### src/rtl/pipe_pkg.sv
// -----------------------------------------------------------------------------
// pipe_pkg
// Shared definitions for the pipeline stage registers.
//   stage_state_e : occupancy state of a stage (EMPTY / ONE / TWO)
//   OCC_W         : width of the occupancy count
//   NOP_INSTR     : instruction word used to build the bubble payload
//   state_occ()   : maps a stage state to its held-entry count
// -----------------------------------------------------------------------------
package pipe_pkg;

  typedef enum logic [1:0] {
    EMPTY = 2'd0,
    ONE   = 2'd1,
    TWO   = 2'd2
  } stage_state_e;

  localparam int OCC_W = 2;

  localparam logic [31:0] NOP_INSTR = 32'h0000_0000;

  // Number of entries held in a given state; unknown encodings report zero.
  function automatic logic [OCC_W-1:0] state_occ(input stage_state_e s);
    logic [OCC_W-1:0] occ;
    case (s)
      EMPTY:   occ = 2'd0;
      ONE:     occ = 2'd1;
      TWO:     occ = 2'd2;
      default: occ = 2'd0;
    endcase
    return occ;
  endfunction

endpackage

### src/rtl/pipe_entry.sv
// -----------------------------------------------------------------------------
// pipe_entry
// One payload register of a pipeline stage, with load and clear-to-bubble.
// Ports:
//   clk    in   clock, rising edge
//   rst_n  in   asynchronous active-low reset (register returns to BUBBLE)
//   clear  in   synchronous clear to BUBBLE, dominates load
//   load   in   capture d on the next rising edge
//   d      in   DATA_W payload to capture
//   q      out  DATA_W held payload
// -----------------------------------------------------------------------------
module pipe_entry #(
  parameter int                DATA_W = 64,
  parameter logic [DATA_W-1:0] BUBBLE = {DATA_W{1'b0}}
) (
  input  logic              clk,
  input  logic              rst_n,
  input  logic              clear,
  input  logic              load,
  input  logic [DATA_W-1:0] d,
  output logic [DATA_W-1:0] q
);

  logic [DATA_W-1:0] data_r;

  // Payload register: clear wins over load so a squash never keeps stale data.
  always_ff @(posedge clk or negedge rst_n) begin
    if (!rst_n) begin
      data_r <= BUBBLE;
    end else if (clear) begin
      data_r <= BUBBLE;
    end else if (load) begin
      data_r <= d;
    end else begin
      data_r <= data_r;
    end
  end

  assign q = data_r;

endmodule

### src/rtl/pipe_stage_reg.sv
// -----------------------------------------------------------------------------
// pipe_stage_reg
// Valid/ready pipeline stage register (e.g. IR + NPC between two stages) with
// flush, one cycle of latency and full throughput.
//
// Build option:
//   PIPE_STAGE_SKID_EN  defined   -> main + skid entry (states EMPTY/ONE/TWO),
//                                    in_ready is a register, so no combinational
//                                    path from out_ready to in_ready.
//                       undefined -> single entry (states EMPTY/ONE),
//                                    in_ready = ~out_valid | out_ready.
//
// Ports:
//   clk        in   clock, all state changes on rising edge
//   rst_n      in   asynchronous active-low reset, discards all entries
//   in_valid   in   upstream offers in_data
//   in_data    in   DATA_W upstream payload
//   in_ready   out  stage accepts in_data this cycle
//   out_valid  out  out_data holds a valid entry
//   out_data   out  DATA_W payload, BUBBLE whenever out_valid=0
//   out_ready  in   downstream consumes; 0 stalls the stage
//   flush      in   synchronous squash of all held entries, beats handshakes
//   occupancy  out  number of held entries (0..2)
// -----------------------------------------------------------------------------
module pipe_stage_reg
  import pipe_pkg::*;
#(
  parameter int                DATA_W = 64,
  parameter logic [DATA_W-1:0] BUBBLE = DATA_W'({((DATA_W + 31) / 32){NOP_INSTR}})
) (
  input  logic              clk,
  input  logic              rst_n,
  input  logic              in_valid,
  input  logic [DATA_W-1:0] in_data,
  output logic              in_ready,
  output logic              out_valid,
  output logic [DATA_W-1:0] out_data,
  input  logic              out_ready,
  input  logic              flush,
  output logic [OCC_W-1:0]  occupancy
);

  stage_state_e      state_r;
  stage_state_e      state_nxt_s;
  logic              accept_s;
  logic              emit_s;
  logic              main_load_s;
  logic              clear_s;
  logic [DATA_W-1:0] main_d_s;
  logic [DATA_W-1:0] main_q_s;

`ifdef PIPE_STAGE_SKID_EN
  logic              in_ready_r;
  logic              skid_load_s;
  logic              main_from_skid_s;
  logic [DATA_W-1:0] skid_q_s;
`endif

  // Handshake qualifiers; flush cancels any acceptance in the same cycle.
  assign accept_s = in_valid & in_ready & ~flush;
  assign emit_s   = out_valid & out_ready;

  // Next-state and entry-control decode.
  always_comb begin
    state_nxt_s = state_r;
    main_load_s = 1'b0;
    clear_s     = 1'b0;
`ifdef PIPE_STAGE_SKID_EN
    skid_load_s      = 1'b0;
    main_from_skid_s = 1'b0;
`endif
    if (flush) begin
      // An entry emitted in the flush cycle is already consumed downstream;
      // the stage only has to forget everything it holds.
      state_nxt_s = EMPTY;
      clear_s     = 1'b1;
    end else begin
      case (state_r)
        EMPTY: begin
          if (accept_s) begin
            main_load_s = 1'b1;
            state_nxt_s = ONE;
          end else begin
            state_nxt_s = EMPTY;
          end
        end
        ONE: begin
          if (accept_s && !emit_s) begin
`ifdef PIPE_STAGE_SKID_EN
            skid_load_s = 1'b1;
            state_nxt_s = TWO;
`else
            // Cannot happen: while full, in_ready requires out_ready.
            state_nxt_s = ONE;
`endif
          end else if (emit_s && !accept_s) begin
            state_nxt_s = EMPTY;
          end else if (accept_s && emit_s) begin
            main_load_s = 1'b1;
            state_nxt_s = ONE;
          end else begin
            state_nxt_s = ONE;
          end
        end
`ifdef PIPE_STAGE_SKID_EN
        TWO: begin
          // in_ready is low in TWO, so only the drain of main matters here.
          if (emit_s) begin
            main_load_s      = 1'b1;
            main_from_skid_s = 1'b1;
            state_nxt_s      = ONE;
          end else begin
            state_nxt_s = TWO;
          end
        end
`endif
        default: begin
          // Illegal encoding: recover to a clean empty stage.
          state_nxt_s = EMPTY;
          clear_s     = 1'b1;
        end
      endcase
    end
  end

  // Stage occupancy state.
  always_ff @(posedge clk or negedge rst_n) begin
    if (!rst_n) begin
      state_r <= EMPTY;
    end else begin
      state_r <= state_nxt_s;
    end
  end

`ifdef PIPE_STAGE_SKID_EN
  assign main_d_s = main_from_skid_s ? skid_q_s : in_data;

  // Registered ready: looks only at where the stage is going, not at out_ready.
  always_ff @(posedge clk or negedge rst_n) begin
    if (!rst_n) begin
      in_ready_r <= 1'b1;
    end else begin
      in_ready_r <= (state_nxt_s != TWO);
    end
  end

  assign in_ready = in_ready_r;

  pipe_entry #(
    .DATA_W (DATA_W),
    .BUBBLE (BUBBLE)
  ) u_skid (
    .clk   (clk),
    .rst_n (rst_n),
    .clear (clear_s),
    .load  (skid_load_s),
    .d     (in_data),
    .q     (skid_q_s)
  );
`else
  assign main_d_s = in_data;
  assign in_ready = ~out_valid | out_ready;
`endif

  pipe_entry #(
    .DATA_W (DATA_W),
    .BUBBLE (BUBBLE)
  ) u_main (
    .clk   (clk),
    .rst_n (rst_n),
    .clear (clear_s),
    .load  (main_load_s),
    .d     (main_d_s),
    .q     (main_q_s)
  );

  // main keeps its last payload after draining, so gate it with out_valid.
  assign out_valid = (state_r != EMPTY);
  assign out_data  = out_valid ? main_q_s : BUBBLE;
  assign occupancy = state_occ(state_r);

endmodule

### config.mk
export PLATFORM = asap7
export DESIGN_NAME = pipe_stage_reg
export DESIGN_NICKNAME = d
export VERILOG_FILES = /design/src/rtl/pipe_pkg.sv /design/src/rtl/pipe_entry.sv /design/src/rtl/pipe_stage_reg.sv
export SDC_FILE = /design/constraint.sdc
export NUM_CORES = 1
export LEC_CHECK = 0
export BUFFER_PORTS_ARGS = -buffer_cell BUFx3_ASAP7_75t_R
export CELL_PAD_IN_SITES_DETAIL_PLACEMENT = 1
export CELL_PAD_IN_SITES_GLOBAL_PLACEMENT = 2
export CORE_MARGIN = 1
export CORE_UTILIZATION = 29
export CORNER = TC
export CTS_BUF_LIST = BUFx8_ASAP7_75t_R BUFx16f_ASAP7_75t_R
export DETAILED_ROUTE_END_ITERATION = 10
export GPL_TIMING_DRIVEN = 0
export PLACE_DENSITY = 0.74
export SYNTH_ARGS = -nofsm -noshare
export SYNTH_HDL_FRONTEND = slang
export SYNTH_SLANG_ARGS = --single-unit
### constraint.sdc
# times in ps, capacitances in fF
create_clock -name clk -period 200 [get_ports clk]
set_clock_uncertainty 15 [all_clocks]
set_input_delay 20 -clock clk [delete_from_list [all_inputs] [get_ports clk]]
set_output_delay 20 -clock clk [all_outputs]
set_load 1 [all_outputs]
Word-level counts from Yosys, hierarchy flattened
Index checks and enable logic that the tools add are counted.
Storage, ports and cells
  register bits: 66
  bits of input ports: 69
  output and inout bits: 68
  word-level logic and storage cells: 36
Cells by class
  eq/ne operators: 2
  multiplexer cells: 17
  bitwise operators: 6
  reduce and logical (&&, ||, !) cells: 9
Operator list (number)
  $mux W64: 3
  $mux W1: 10
  $pmux W2 S2: 2
  $reduce_bool A2 Y1: 2
  $and A1 B1 Y1: 3
  $logic_and A1 B1 Y1: 3
  $eq A2 B1 Y1 const B: 1
  $eq A2 B2 Y1 const B: 1
  $logic_not A1 Y1: 2
  $logic_not A2 Y1: 1
  $mux W2: 1
  $not A1 Y1: 2
  $pmux W1 S2: 1
  $reduce_or A2 Y1: 1
  $or A1 B1 Y1: 1

Logic depth before layout (Yosys ltp)
Gate-level depths: netlist of run 1.
  word-level depth: 13
  mapped depth: 5
  mapped depth without buffers: 3

By module
From an unflattened synthesis of run 1, not the netlist that was laid out.
Second synthesis, totals
  cells, all modules: 425
  area total of the unflattened synthesis: 59.807 µm²
Modules (own cells, without submodules)
  pipe_entry: instances 1, cells an instance 342, area each 48.478 µm², sequential area each 24.261 µm²
  pipe_stage_reg: instances 1, cells an instance 83, area each 11.329 µm², sequential area each 0.379 µm²

Least setup slack after synthesis of run 1
No wires, ideal clock.
  path type: flip-flop to output port
  from: register state_r[0]
  to: output occupancy[0]
  arrival: 184.9 ps
  required time: 165.0 ps
  path slack: -19.9 ps
  stages on the path, launching flop included: 5
  path buffers: 3
  path through: DFFASRHQNx1 -> BUFx2 -> BUFx2 -> INVx1 -> BUFx2
Between the ends
  word-level cells in the longest chain between the ends: 2
  elaborated cells on any way between the ends: 3
  those cells by class: eq/ne (2); mux (1)
Ends and longest elaborated chain
  start, declared: RTL line pipe_stage_reg.sv:43  | stage_state_e state_r;
  start signal, assigned: RTL line pipe_stage_reg.sv:131  | state_r <= state_nxt_s;
  $eq A2 B2 Y1 or $eq A2 B1 Y1 (tied branches): RTL line pipe_pkg.sv:24  | case (s)
  $pmux W2 S2 *: RTL line pipe_pkg.sv:24
  end, declared: RTL line pipe_stage_reg.sv:40  | output logic [OCC_W-1:0] occupancy
Mark *: on every way between the ends. The rest lies on a longest branch, timed or not.

Worst setup path in the final report of run 1
  from: register state_r[0]
  to: register u_main.data_r[24] (netlist: u_main.q[24])
Between the ends
  word-level cells in the longest chain between the ends: 12
  elaborated cells on any way between the ends: 24
  those cells by class: eq/ne (1); mux (9); bitwise (5); reduce/logical (9)
Ends and longest elaborated chain
  $reduce_bool A2 Y1: RTL line pipe_stage_reg.sv:178  | assign out_valid = (state_r != EMPTY);
  $not A1 Y1: RTL line pipe_stage_reg.sv:162  | assign in_ready = ~out_valid | out_ready;
  $or A1 B1 Y1: RTL line pipe_stage_reg.sv:162
  $and A1 B1 Y1 (2 in a row): RTL line pipe_stage_reg.sv:60  | assign accept_s = in_valid & in_ready & ~flush;
  $logic_and A1 B1 Y1 or $logic_not A1 Y1 (tied branches): RTL line pipe_stage_reg.sv:98, pipe_stage_reg.sv:96
  $mux W1 or $logic_and A1 B1 Y1 (tied branches): RTL line pipe_stage_reg.sv:98, pipe_stage_reg.sv:96
  $mux W1: RTL line pipe_stage_reg.sv:96  | end else if (emit_s && !accept_s) begin
  $mux W1: RTL line pipe_stage_reg.sv:88  | if (accept_s && !emit_s) begin
  $pmux W1 S2: RTL line pipe_stage_reg.sv:78  | case (state_r)
  $mux W1: RTL line pipe_stage_reg.sv:72  | if (flush) begin
  $reduce_bool A2 Y1 (no source line)
  end signal, assigned: RTL line pipe_entry.sv:35  | data_r <= data_r;
  end, declared: RTL line pipe_entry.sv:24  | logic [DATA_W-1:0] data_r;
Parallel ways exist; a longest one is shown, timed or not.
A chain may end at the register's enable or synchronous reset.

==> impl_metrics.py, run 1 <==
metrics = {
    "outcome": {
        "status": "finished with violations",
        "failed_checks": "setup timing",
    },
    "floorplan": {
        "die_x_um": 15.26,
        "start_util": 0.2973,
        "die_h_um": 15.26,
        "core_area_um2": 171.5,
        "rows": 48,
        "io_pins": 137,
        "die-area_um2": 232.8,
    },
    "placed_design": {
        "place.gp.congestion": 0.5358,
        "post-dp-hpwl_um": 971.8,
        "dpl_cell_area_um2": 68.63,
        "dp_slack_ps": -47.87,
        "numPortBuffers": 135,
    },
    "power": {
        "intPower_mw": 0.5918,
        "pwr-share-seq": 0.345,
        "p_per_area_nw_per_um2": 10740,
        "ir_worst_vdd_mv": 4.598,
        "power.leakage_nw": 69.07,
        "totalPowerFinal_mw": 0.8600,
        "p_comb_frac": 0.284,
        "swShare": 0.3118,
        "power_switching_mw": 0.2682,
        "pwr-share-clk": 0.371,
    },
    "yosys": {
        "synth_top_cells_by_area": "DFFASRHQNx1, NOR2x1, OA21x2",
        "ys_ff_latch": 65,
        "ys_seq_area_frac": 0.4834,
        "synth_area_um2": 50.97,
        "synth_top_area_frac": 0.4834,
        "yosys_warnings": 1,
        "synth_cell_types": 13,
        "syn-instance-count": 359,
        "synth.largest_area_cell": "DFFASRHQNx1",
        "syn_avg_cell_area_um2": 0.1420,
    },
    "critical_path": {
        "r2r_cells": 6,
        "cp-end-kind": "flop",
        "crit_fanout": 10,
        "r2r_start": "state_r[0]",
        "required_ps": 220,
        "critPathArrivalTime_ps": 273,
        "reg2reg_to": "u_main.q[24]",
        "crit_type": "flop to flop",
        "r2r_setup_slack_ps": -53,
        "cp-start-kind": "flop",
    },
    "timing": {
        "hold_viol": 0,
        "rsz0062_at_grt": "yes",
        "fmax_ghz": 3.955,
        "post-route-period-util": 1.264,
        "setup_tns_ps": -6366,
        "tightestPinTransition_ps": 207.8,
        "slew_viol_final": 0,
        "relSlewSlack": 0.3506,
        "fin_crit_ps": 252.9,
        "fin_ws_ps": -52.86,
        "setup-violations-final": 131,
    },
    "layout": {
        "nets": 716,
        "drive_gt1_frac": 0.6104,
        "area_growth_pct": 57.06,
        "fillerInstances": 1199,
        "stdcell_area_um2": 80.06,
        "n_antenna_cell": 0,
        "utilization": 0.4669,
    },
    "clocking": {
        "cts.path.max_buffers": 2,
        "cts_tree": "built",
        "htree_levels": 3,
        "clkTransAtPathRegs_ps": 15,
        "clock_latency_ps": 53,
        "clkSinkCount": 65,
        "cts-root-buf": "BUFx8",
        "numCtsBuffers": 9,
    },
    "route": {
        "totalWireLength_um": 1398,
        "firstDrtPassIters": 3,
        "num_vias": 4180,
        "drc": 0,
        "drt-wirelength-per-cell_um": 1.869,
        "drt_iter0_markers": 55,
        "postRouteAntennaNets": 0,
        "vias_per_cell": 5.588,
    },
    "run": {
        "drv_cap": 0,
    },
    "global_route": {
        "grt_pass1_wl_um": 2173,
        "first_global_vias": 4338,
        "grt_start_max_net_pins": 66,
        "grt-ovfl-total": 0,
        "grt_usage": 0.07460,
    },
    "hold_path": {
        "hp-class": "input port to asynchronous set/reset pin",
    },
}
## routing by layer
layer / global-route usage / wire, µm / up-vias
M2: 0.1674 / 568 / 2262
M3: 0.1416 / 643 / 230
M5: 0.02806 / 61 / 0
M1: - / - / 1621
M4: 0.02954 / 125 / 67
M6: 0 / 0 / 0
M7: 0 / 0 / -
## area by class of cell
class                           count  area (µm²)  area share
Buffer                             29       5.351     0.06684
Clock buffer                       10       1.750     0.02185
Clock inverter                      6      0.3208    0.004007
Inverter                            3      0.1895    0.002368
Multi-Input combinational cell    259       24.28      0.3032
Sequential cell                    65       24.64      0.3078
Tap cell                           96       2.799     0.03497
Tie cell                           66       2.887     0.03606
Timing Repair Buffer              214       17.85      0.2229
## through the flow
stage / hold WS (ps) / instances
floorplan: -16.16 / 423
global placement: 16.09 / 654
detailed placement: 16.47 / 654
CTS: 2.849 / 743
global route: 5.519 / 748
finish: 1.853 / 748
## worst max-delay path by stage
stage | to | cells past startpoint | slack (ps) | startpoint
final | u_main.q[24] | 6 | -53 | state_r[0]
after global routing | out_data[35] | 4 | -60 | state_r[0]
after CTS | out_data[38] | 4 | -52 | state_r[0]
after detailed placement | out_data[38] | 4 | -48 | state_r[0]
after global placement | out_data[37] | 4 | -45 | state_r[0]
after floorplan | u_main.q[34] | 5 | -12 | state_r[0]
## Yosys cell counts
cell type      n
INVx1          3
BUFx4f         1
OA21x2        65
AOI21x1        1
BUFx2         16
AND2x2        64
BUFx6f         1
OR2x2          1
TIELOx1        1
DFFASRHQNx1   65
TIEHIx1        1
BUFx3         12
NOR2x1       128
## critical path, stage by stage, from the launching register on
cell and delay (ps):
DFFASRHQNx1 64, BUFx3 29, OA21x2 31, BUFx12f 25
BUFx6f 24, AND2x2 21, OA21x2 20
## power groups by stage
stage               logic [mW]  registers (mW)  clock network (mW)
floorplan                0.121           0.299                   0
detailed placement       0.189           0.301                   0
global placement         0.189           0.301                   0
global route             0.257           0.298               0.336
CTS                      0.231           0.296               0.325
finish                   0.244           0.297               0.319
## repair_timing
| item | in CTS | in global routing |
|---|---|---|
| pin swaps | 0 | 1 |
| hold endpoints to repair | 130 | 1 |
| setup buffers | 3 | 3 |
| endpoints found under the setup margin | 131 | 132 |
| hold buffers | 69 | 3 |
| cloned | 1 | 1 |
| resized for setup | 43 | 29 |
## sequential cells by signal, summed over array words and instances, names as in the netlist
| name | cells |
|---|---|
| u_main.q | 64 |
| state_r | 1 |
## kinds of logic (layout without fill, tap and decap cells)
logic type	Yosys count	in the layout	synth area share
simple gates	193	193	0.3312
compound gates	66	66	0.1324
flops	65	65	0.4834
buf+inv	33	262	0.05120
other cells	2	66	0.001716
## layout by cell type, fill, tap and decap left out
cell type    synthesis  layout
BUFx3               12     139
NOR2x1             128     117
BUFx2               16      78
OA21x2              65      65
DFFASRHQNx1         65      65
TIEHIx1              1      65
AND2x2              64      64
BUFx12f              0      14
NOR2x2               0      11
BUFx6f               1      10
BUFx8                0      10
INVx1                3       5
INVx2                0       2
INVx5                0       1
OR2x2                1       1
AOI21x1              1       1
TIELOx1              1       1
INVx3                0       1
BUFx4f               1       1
BUFx4                0       1
(Power assumes the default switching activity.)
==> run 2: changes to the inputs <==
- ABC_AREA: default -> 1
- BUFFER_PORTS_ARGS: -buffer_cell BUFx3_ASAP7_75t_R -> default
- CORE_UTILIZATION: 29 -> 36
- DONT_BUFFER_PORTS: default -> 1
- PLACE_DENSITY: 0.74 -> 0.75
==> run 2 against run 1 <==
  * Fmax increased by 4.4%
  * Sequential cell count stayed put
  * The run still ends with setup timing unresolved
  * Critical path depth rose by 1
  * Die area shrank 0.90%
  * Routed wire length increased by 24%
  * Cell area rose by 13%
  * Power is 11% higher
  * Register-to-register slack gained 11 ps
  * Largest power group unchanged
  * Highest routed layer unchanged
==> impl_metrics.py, run 2 <==
metrics = {
    "layout": {
        "seq_area_um2": 24.64,
        "final_common_cell": "BUFx2",
        "utilization": 0.5328,
        "largest_register_ffs": 64,
        "multi_input_area_um2": 32.72,
        "n_antenna_cell": 0,
        "fin_cells": 828,
        "fillerInstances": 1192,
        "area_growth_pct": 44.68,
        "final_cell_mix": "BUFx2, NAND2x1, INVx1",
        "nets": 797,
        "drive_gt1_frac": 0.4372,
    },
    "route": {
        "firstDrtPassIters": 3,
        "route.m4.wl_um": 125,
        "postRouteAntennaNets": 0,
        "num_vias": 4875,
        "drt_iter0_markers": 109,
        "vias_per_cell": 5.888,
        "drc": 0,
        "wl_m2_um": 662,
        "route.top_layer_used": "M5",
        "drt-wirelength-per-cell_um": 2.091,
        "totalWireLength_um": 1731,
        "m3WireLength_um": 878,
    },
    "timing": {
        "setup-violations-final": 131,
        "post-route-period-util": 1.211,
        "tightestPinTransition_ps": 130.6,
        "fin_ws_ps": -42.15,
        "fmax_ghz": 4.130,
        "hold_viol": 0,
        "slew_viol_final": 0,
        "rsz0062_at_grt": "yes",
        "fin_crit_ps": 242.2,
        "relSlewSlack": 0.5919,
        "setup_tns_ps": -4911,
    },
    "placed_design": {
        "dpl.cell_count": 627,
        "place.gp.congestion": 0.5488,
        "numPortBuffers": 0,
        "dp_slack_ps": -23.82,
        "post-dp-hpwl_um": 1012,
    },
    "critical_path": {
        "crit_type": "flop to flop",
        "required_ps": 216,
        "critPathArrivalTime_ps": 259,
        "crit_fanout": 10,
        "cp-end-kind": "flop",
        "cp-start-kind": "flop",
    },
    "yosys": {
        "yosys-top-cells-count": "NAND2x1, INVx1, DFFASRHQNx1, NOR2x1, OAI21x1",
        "synth_area_um2": 62.62,
        "synth_top_cells_by_area": "DFFASRHQNx1, NAND2x1, NOR2x1",
        "synth_ff_type": "DFFASRHQNx1",
        "yosys_warnings": 1,
        "syn_avg_cell_area_um2": 0.1341,
        "synth_cell_types": 21,
        "synth.largest_area_cell": "DFFASRHQNx1",
        "synth_top_area_frac": 0.3935,
        "synth_most_common_cell": "NAND2x1",
        "ys_seq_area_frac": 0.3935,
        "ys_ff_latch": 65,
        "ys_async_sr_fraction": 1.000,
        "syn-instance-count": 467,
    },
    "floorplan": {
        "die_x_um": 15.19,
        "die_h_um": 15.19,
        "core_area_um2": 170.1,
        "start_util": 0.3682,
        "io_pins": 137,
        "die-area_um2": 230.7,
        "rows": 48,
    },
    "global_route": {
        "grt_start_max_net_pins": 66,
        "first_global_vias": 4951,
        "grt-ovfl-total": 0,
        "grt_pass1_wl_um": 2546,
        "grt_usage": 0.08841,
    },
    "clocking": {
        "clock_latency_ps": 53,
        "cts-root-buf": "BUFx8",
        "cts_tree": "built",
        "htree_levels": 3,
        "numCtsBuffers": 9,
        "clkTransAtPathRegs_ps": 15,
        "cts.path.max_buffers": 2,
        "clkSinkCount": 65,
    },
    "power": {
        "ir_worst_vdd_mv": 3.528,
        "power.leakage_nw": 67.18,
        "p_per_area_nw_per_um2": 10520,
    },
    "outcome": {
        "status": "finished with violations",
        "failed_checks": "setup timing",
    },
    "run": {
        "drv_cap": 0,
    },
    "hold_path": {
        "hp-class": "input port to flop",
    },
}
## run 2: changes by cell type in the layout (fill, tap and decap cells not counted), moves of 33 or more
cell     change
BUFx2       +97
BUFx3      -132
INVx1       +64
NAND2x1     +90
NAND3x1     +33
NOR2x1      -94
OA21x2      -64
OAI21x1     +34
## run 2: final timing paths
path                                 to  slack, ps  depth (start not counted)    startpoint
hold reg to reg            u_main.q[56]         65                          3  u_main.q[56]
setup / recovery           u_main.q[31]        -42                          7    state_r[0]
setup reg to reg           u_main.q[31]        -42                          7    state_r[0]
max in group asynchronous  u_main.q[55]        114                          4         rst_n
min in group asynchronous  u_main.q[18]         10                          4         rst_n
hold / removal               state_r[0]          1                          4     out_ready
## run 2: routing by layer
| metal | up-vias | track usage |
|---|---|---|
| M7 | - | 0 |
| M6 | 0 | 0 |
| M3 | 245 | 0.1800 |
| M1 | 1850 | - |
| M4 | 75 | 0.03002 |
| M5 | 0 | 0.03214 |
| M2 | 2705 | 0.1890 |
## run 2: repair_timing
action | CTS | global route
pin swaps | 1 | 1
hold buffers | 133 | 35
cloned | 6 | 6
setup buffers | 6 | 0
endpoints found under the setup margin | 126 | 132
endpoints found under the hold margin | 130 | 21
## run 2: logic make-up after synthesis
family / after synthesis / share of synthesized area
AO/OA/AOI/OAI: 67 / 0.1246
buffers and inverters: 107 / 0.1236
flip-flops: 65 / 0.3935
other: 2 / 0.001397
AND/OR/NAND/NOR: 226 / 0.3569
## run 2: worst max-delay path, stage by stage, from the launching register on
cell and delay [ps]:
DFFASRHQNx1 61, BUFx6f 25, BUFx3 19, OAI21x1 20, BUFx6f 30, BUFx12f 23, NAND2x1 11, AOI21x1 12
## run 2: report_power, final
part / leakage [nW] / internal, mW / total (mW) / switching, mW
clock: 2.62 / 0.175 / 0.323 / 0.148
sequential: 10.2 / 0.291 / 0.317 / 0.0258
combinational: 54.4 / 0.148 / 0.313 / 0.165
## run 2: stage by stage
step | hold slack (ps) | power [mW] | cell area (µm²)
2_1_floorplan | -16.16 | 0.4897 | 65.62
3_3_place_gp | -14.56 | 0.5090 | 68.42
3_5_place_dp | -14.81 | 0.5113 | 68.42
4_1_cts | -26.08 | 0.9315 | 85.80
5_1_grt | -0.4144 | 0.9900 | 90.60
6_report | 0.9968 | 0.9529 | 90.60
## run 2: cell type report
cell class                      count  area share
Multi-Input combinational cell    293      0.3611
Sequential cell                    65      0.2720
Timing Repair Buffer              186      0.1741
Buffer                             38     0.07370
Inverter                           69     0.03396
Tie cell                           66     0.03186
Tap cell                           96     0.03090
Clock buffer                       10     0.01931
Clock inverter                      5    0.003058
==> run 3: changes to the inputs <==
- ABC_AREA: 1 -> default
==> run 3 against run 2 <==
  * The run still ends with setup timing unresolved
  * Via count shrank 17%
  * Hold slack gained 6.0 ps
  * Combinational power shrank 18%
  * Power shrank 7.2%
  * Sequential power shrank 4%
  * Critical path depth shrank 1
  * Fmax shrank 2.7%
  * Utilization grew 4.2 points
  * Cell count shrank 18%
==> impl_metrics.py, run 3 (synthesis results as in run 1) <==
metrics = {
    "power": {
        "pwr-share-seq": 0.344,
        "power.leakage_nw": 62.54,
        "pwr-share-clk": 0.366,
        "intPower_mw": 0.6051,
        "totalPowerFinal_mw": 0.8844,
        "ir_worst_vdd_mv": 4.786,
        "p_per_area_nw_per_um2": 11200,
        "p_comb_frac": 0.289,
        "swShare": 0.3157,
        "power_switching_mw": 0.2792,
    },
    "clocking": {
        "cts_tree": "built",
        "cts.path.max_buffers": 2,
        "htree_levels": 3,
        "clkSinkCount": 65,
        "clkTransAtPathRegs_ps": 15,
        "numCtsBuffers": 9,
        "clock_latency_ps": 53,
        "cts-root-buf": "BUFx8",
    },
    "critical_path": {
        "cp-end-kind": "flop",
        "critical_path.top_delay_family": "buffers and inverters",
        "critPathSlowestCell": "DFFASRHQNx1",
        "slowest_delay_ps": 61,
        "worstPathCellList": "BUFx3, OA21x2, BUFx12f, BUFx12f, NOR2x1, OA21x2",
        "cp-start-kind": "flop",
        "path_depth": 6,
        "worst-path-buf-inv": 3,
        "required_ps": 220,
        "crit_fanout": 10,
        "r2r_cells": 6,
        "critPathArrivalTime_ps": 269,
        "crit_type": "flop to flop",
    },
    "run": {
        "drv_cap": 0,
    },
    "layout": {
        "utilization": 0.5752,
        "final_cell_mix": "BUFx2, NOR2x2, OA21x2, DFFASRHQNx1, TIEHIx1",
        "n_antenna_cell": 0,
        "fin_cells": 680,
        "area_growth_pct": 54.95,
        "drive_gt1_frac": 0.6650,
        "largest_register_ffs": 64,
        "final_common_cell": "BUFx2",
        "nets": 660,
    },
    "timing": {
        "fmax_ghz": 4.018,
        "relSlewSlack": 0.6537,
        "rsz0062_at_grt": "yes",
        "fin_crit_ps": 248.9,
        "tightestPinTransition_ps": 110.8,
        "post-route-period-util": 1.244,
        "hold_viol": 0,
        "slew_viol_final": 0,
        "fin_ws_ps": -48.86,
        "setup-violations-final": 131,
    },
    "floorplan": {
        "io_pins": 137,
        "rows": 43,
        "die_h_um": 13.90,
        "core_area_um2": 137.3,
        "start_util": 0.3712,
        "die-area_um2": 193.2,
        "die_x_um": 13.90,
    },
    "route": {
        "vias_per_cell": 5.925,
        "wl_m2_um": 521,
        "m3WireLength_um": 730,
        "firstDrtPassIters": 3,
        "drc": 0,
        "postRouteAntennaNets": 0,
        "totalWireLength_um": 1462,
        "drt-wirelength-per-cell_um": 2.150,
        "num_vias": 4029,
        "route.m4.wl_um": 129,
        "drt_iter0_markers": 78,
    },
    "hold_path": {
        "hp-class": "input port to flop",
        "holdPathStages": 5,
    },
    "placed_design": {
        "dpl.cell_count": 509,
        "numPortBuffers": 0,
        "place.gp.congestion": 0.5657,
        "dp_slack_ps": -32.87,
        "post-dp-hpwl_um": 865.9,
    },
    "global_route": {
        "grt_start_max_net_pins": 66,
        "grt_pass1_wl_um": 2142,
        "grt_usage": 0.09021,
        "grt-ovfl-total": 0,
        "first_global_vias": 3973,
    },
    "outcome": {
        "status": "finished with violations",
        "failed_checks": "setup timing",
    },
}
==> run 3: cell types whose count changed in the layout (fill, tap and decap cells not counted), sizes merged <==
cell / before / now
BUF: 234 / 198
AOI21: 32 / 1
NOR2: 65 / 128
OA21: 1 / 65
NAND3: 33 / 0
NAND2: 95 / 0
OAI21: 34 / 0
INV: 74 / 6
OR2: 0 / 1
AND2: 33 / 64
==> run 3: area by class of cell <==
type / count / area (µm²)
buffer: 30 / 5.584
clock buffer: 11 / 1.925
clock inverter: 3 / 0.1312
fill: 964 / 58.32
inverter: 3 / 0.1895
multi-input combinational: 259 / 27.48
sequential: 65 / 24.64
tap: 86 / 2.508
tie: 66 / 2.887
timing repair buffer: 157 / 13.63
==> run 3: stage by stage <==
| stage | hold slack, ps | setup TNS, ps | instance area, µm² |
|---|---|---|---|
| 3_5_place_dp | -14.54 | -2650 | 56.53 |
| 6_report | 6.952 | -5399 | 78.98 |
| 4_1_cts | -39.45 | -5015 | 74.43 |
| 3_3_place_gp | -14.74 | -2560 | 56.53 |
| 2_1_floorplan | -16.16 | -708.8 | 54.02 |
| 5_1_grt | 5.230 | -6202 | 78.98 |
==> run 3: power groups by stage <==
stage	sequential [mW]	clock [mW]	combinational [mW]
final	0.304	0.324	0.256
after global routing	0.306	0.343	0.268
after CTS	0.302	0.328	0.232
after detailed placement	0.301	0	0.135
after global placement	0.300	0	0.134
after floorplan	0.299	0	0.121
==> run 3: final timing paths <==
path / slack, ps / end / startpoint
worst max-delay path: -49 / u_main.q[45] / state_r[0]
worst min-delay path: 7 / state_r[0] / in_valid
max in group asynchronous: 119 / u_main.q[46] / rst_n
worst min register to register: 66 / u_main.q[6] / u_main.q[6]
worst max register to register: -49 / u_main.q[45] / state_r[0]
min in group asynchronous: 11 / u_main.q[8] / rst_n
==> run 3: worst min-delay path: stages <==
cell and delay [ps]:
BUFx2 15, BUFx2 18, INVx1 8, BUFx2 19
AOI21x1 9
==> run 3: per-layer routing <==
layer | GRT usage | up-vias
M1 | - | 1507
M2 | 0.1899 | 2198
M3 | 0.1766 | 238
M4 | 0.03755 | 84
M5 | 0.04088 | 2
M6 | 0 | 0
M7 | 0 | -
==> run 3: what timing repair did <==
action                     CTS  global route
hold endpoints to repair   130            29
setup endpoints to repair  131           131
pin swaps                    7             7
hold buffers               108            33
cloned                       8             2
setup buffers                6             0
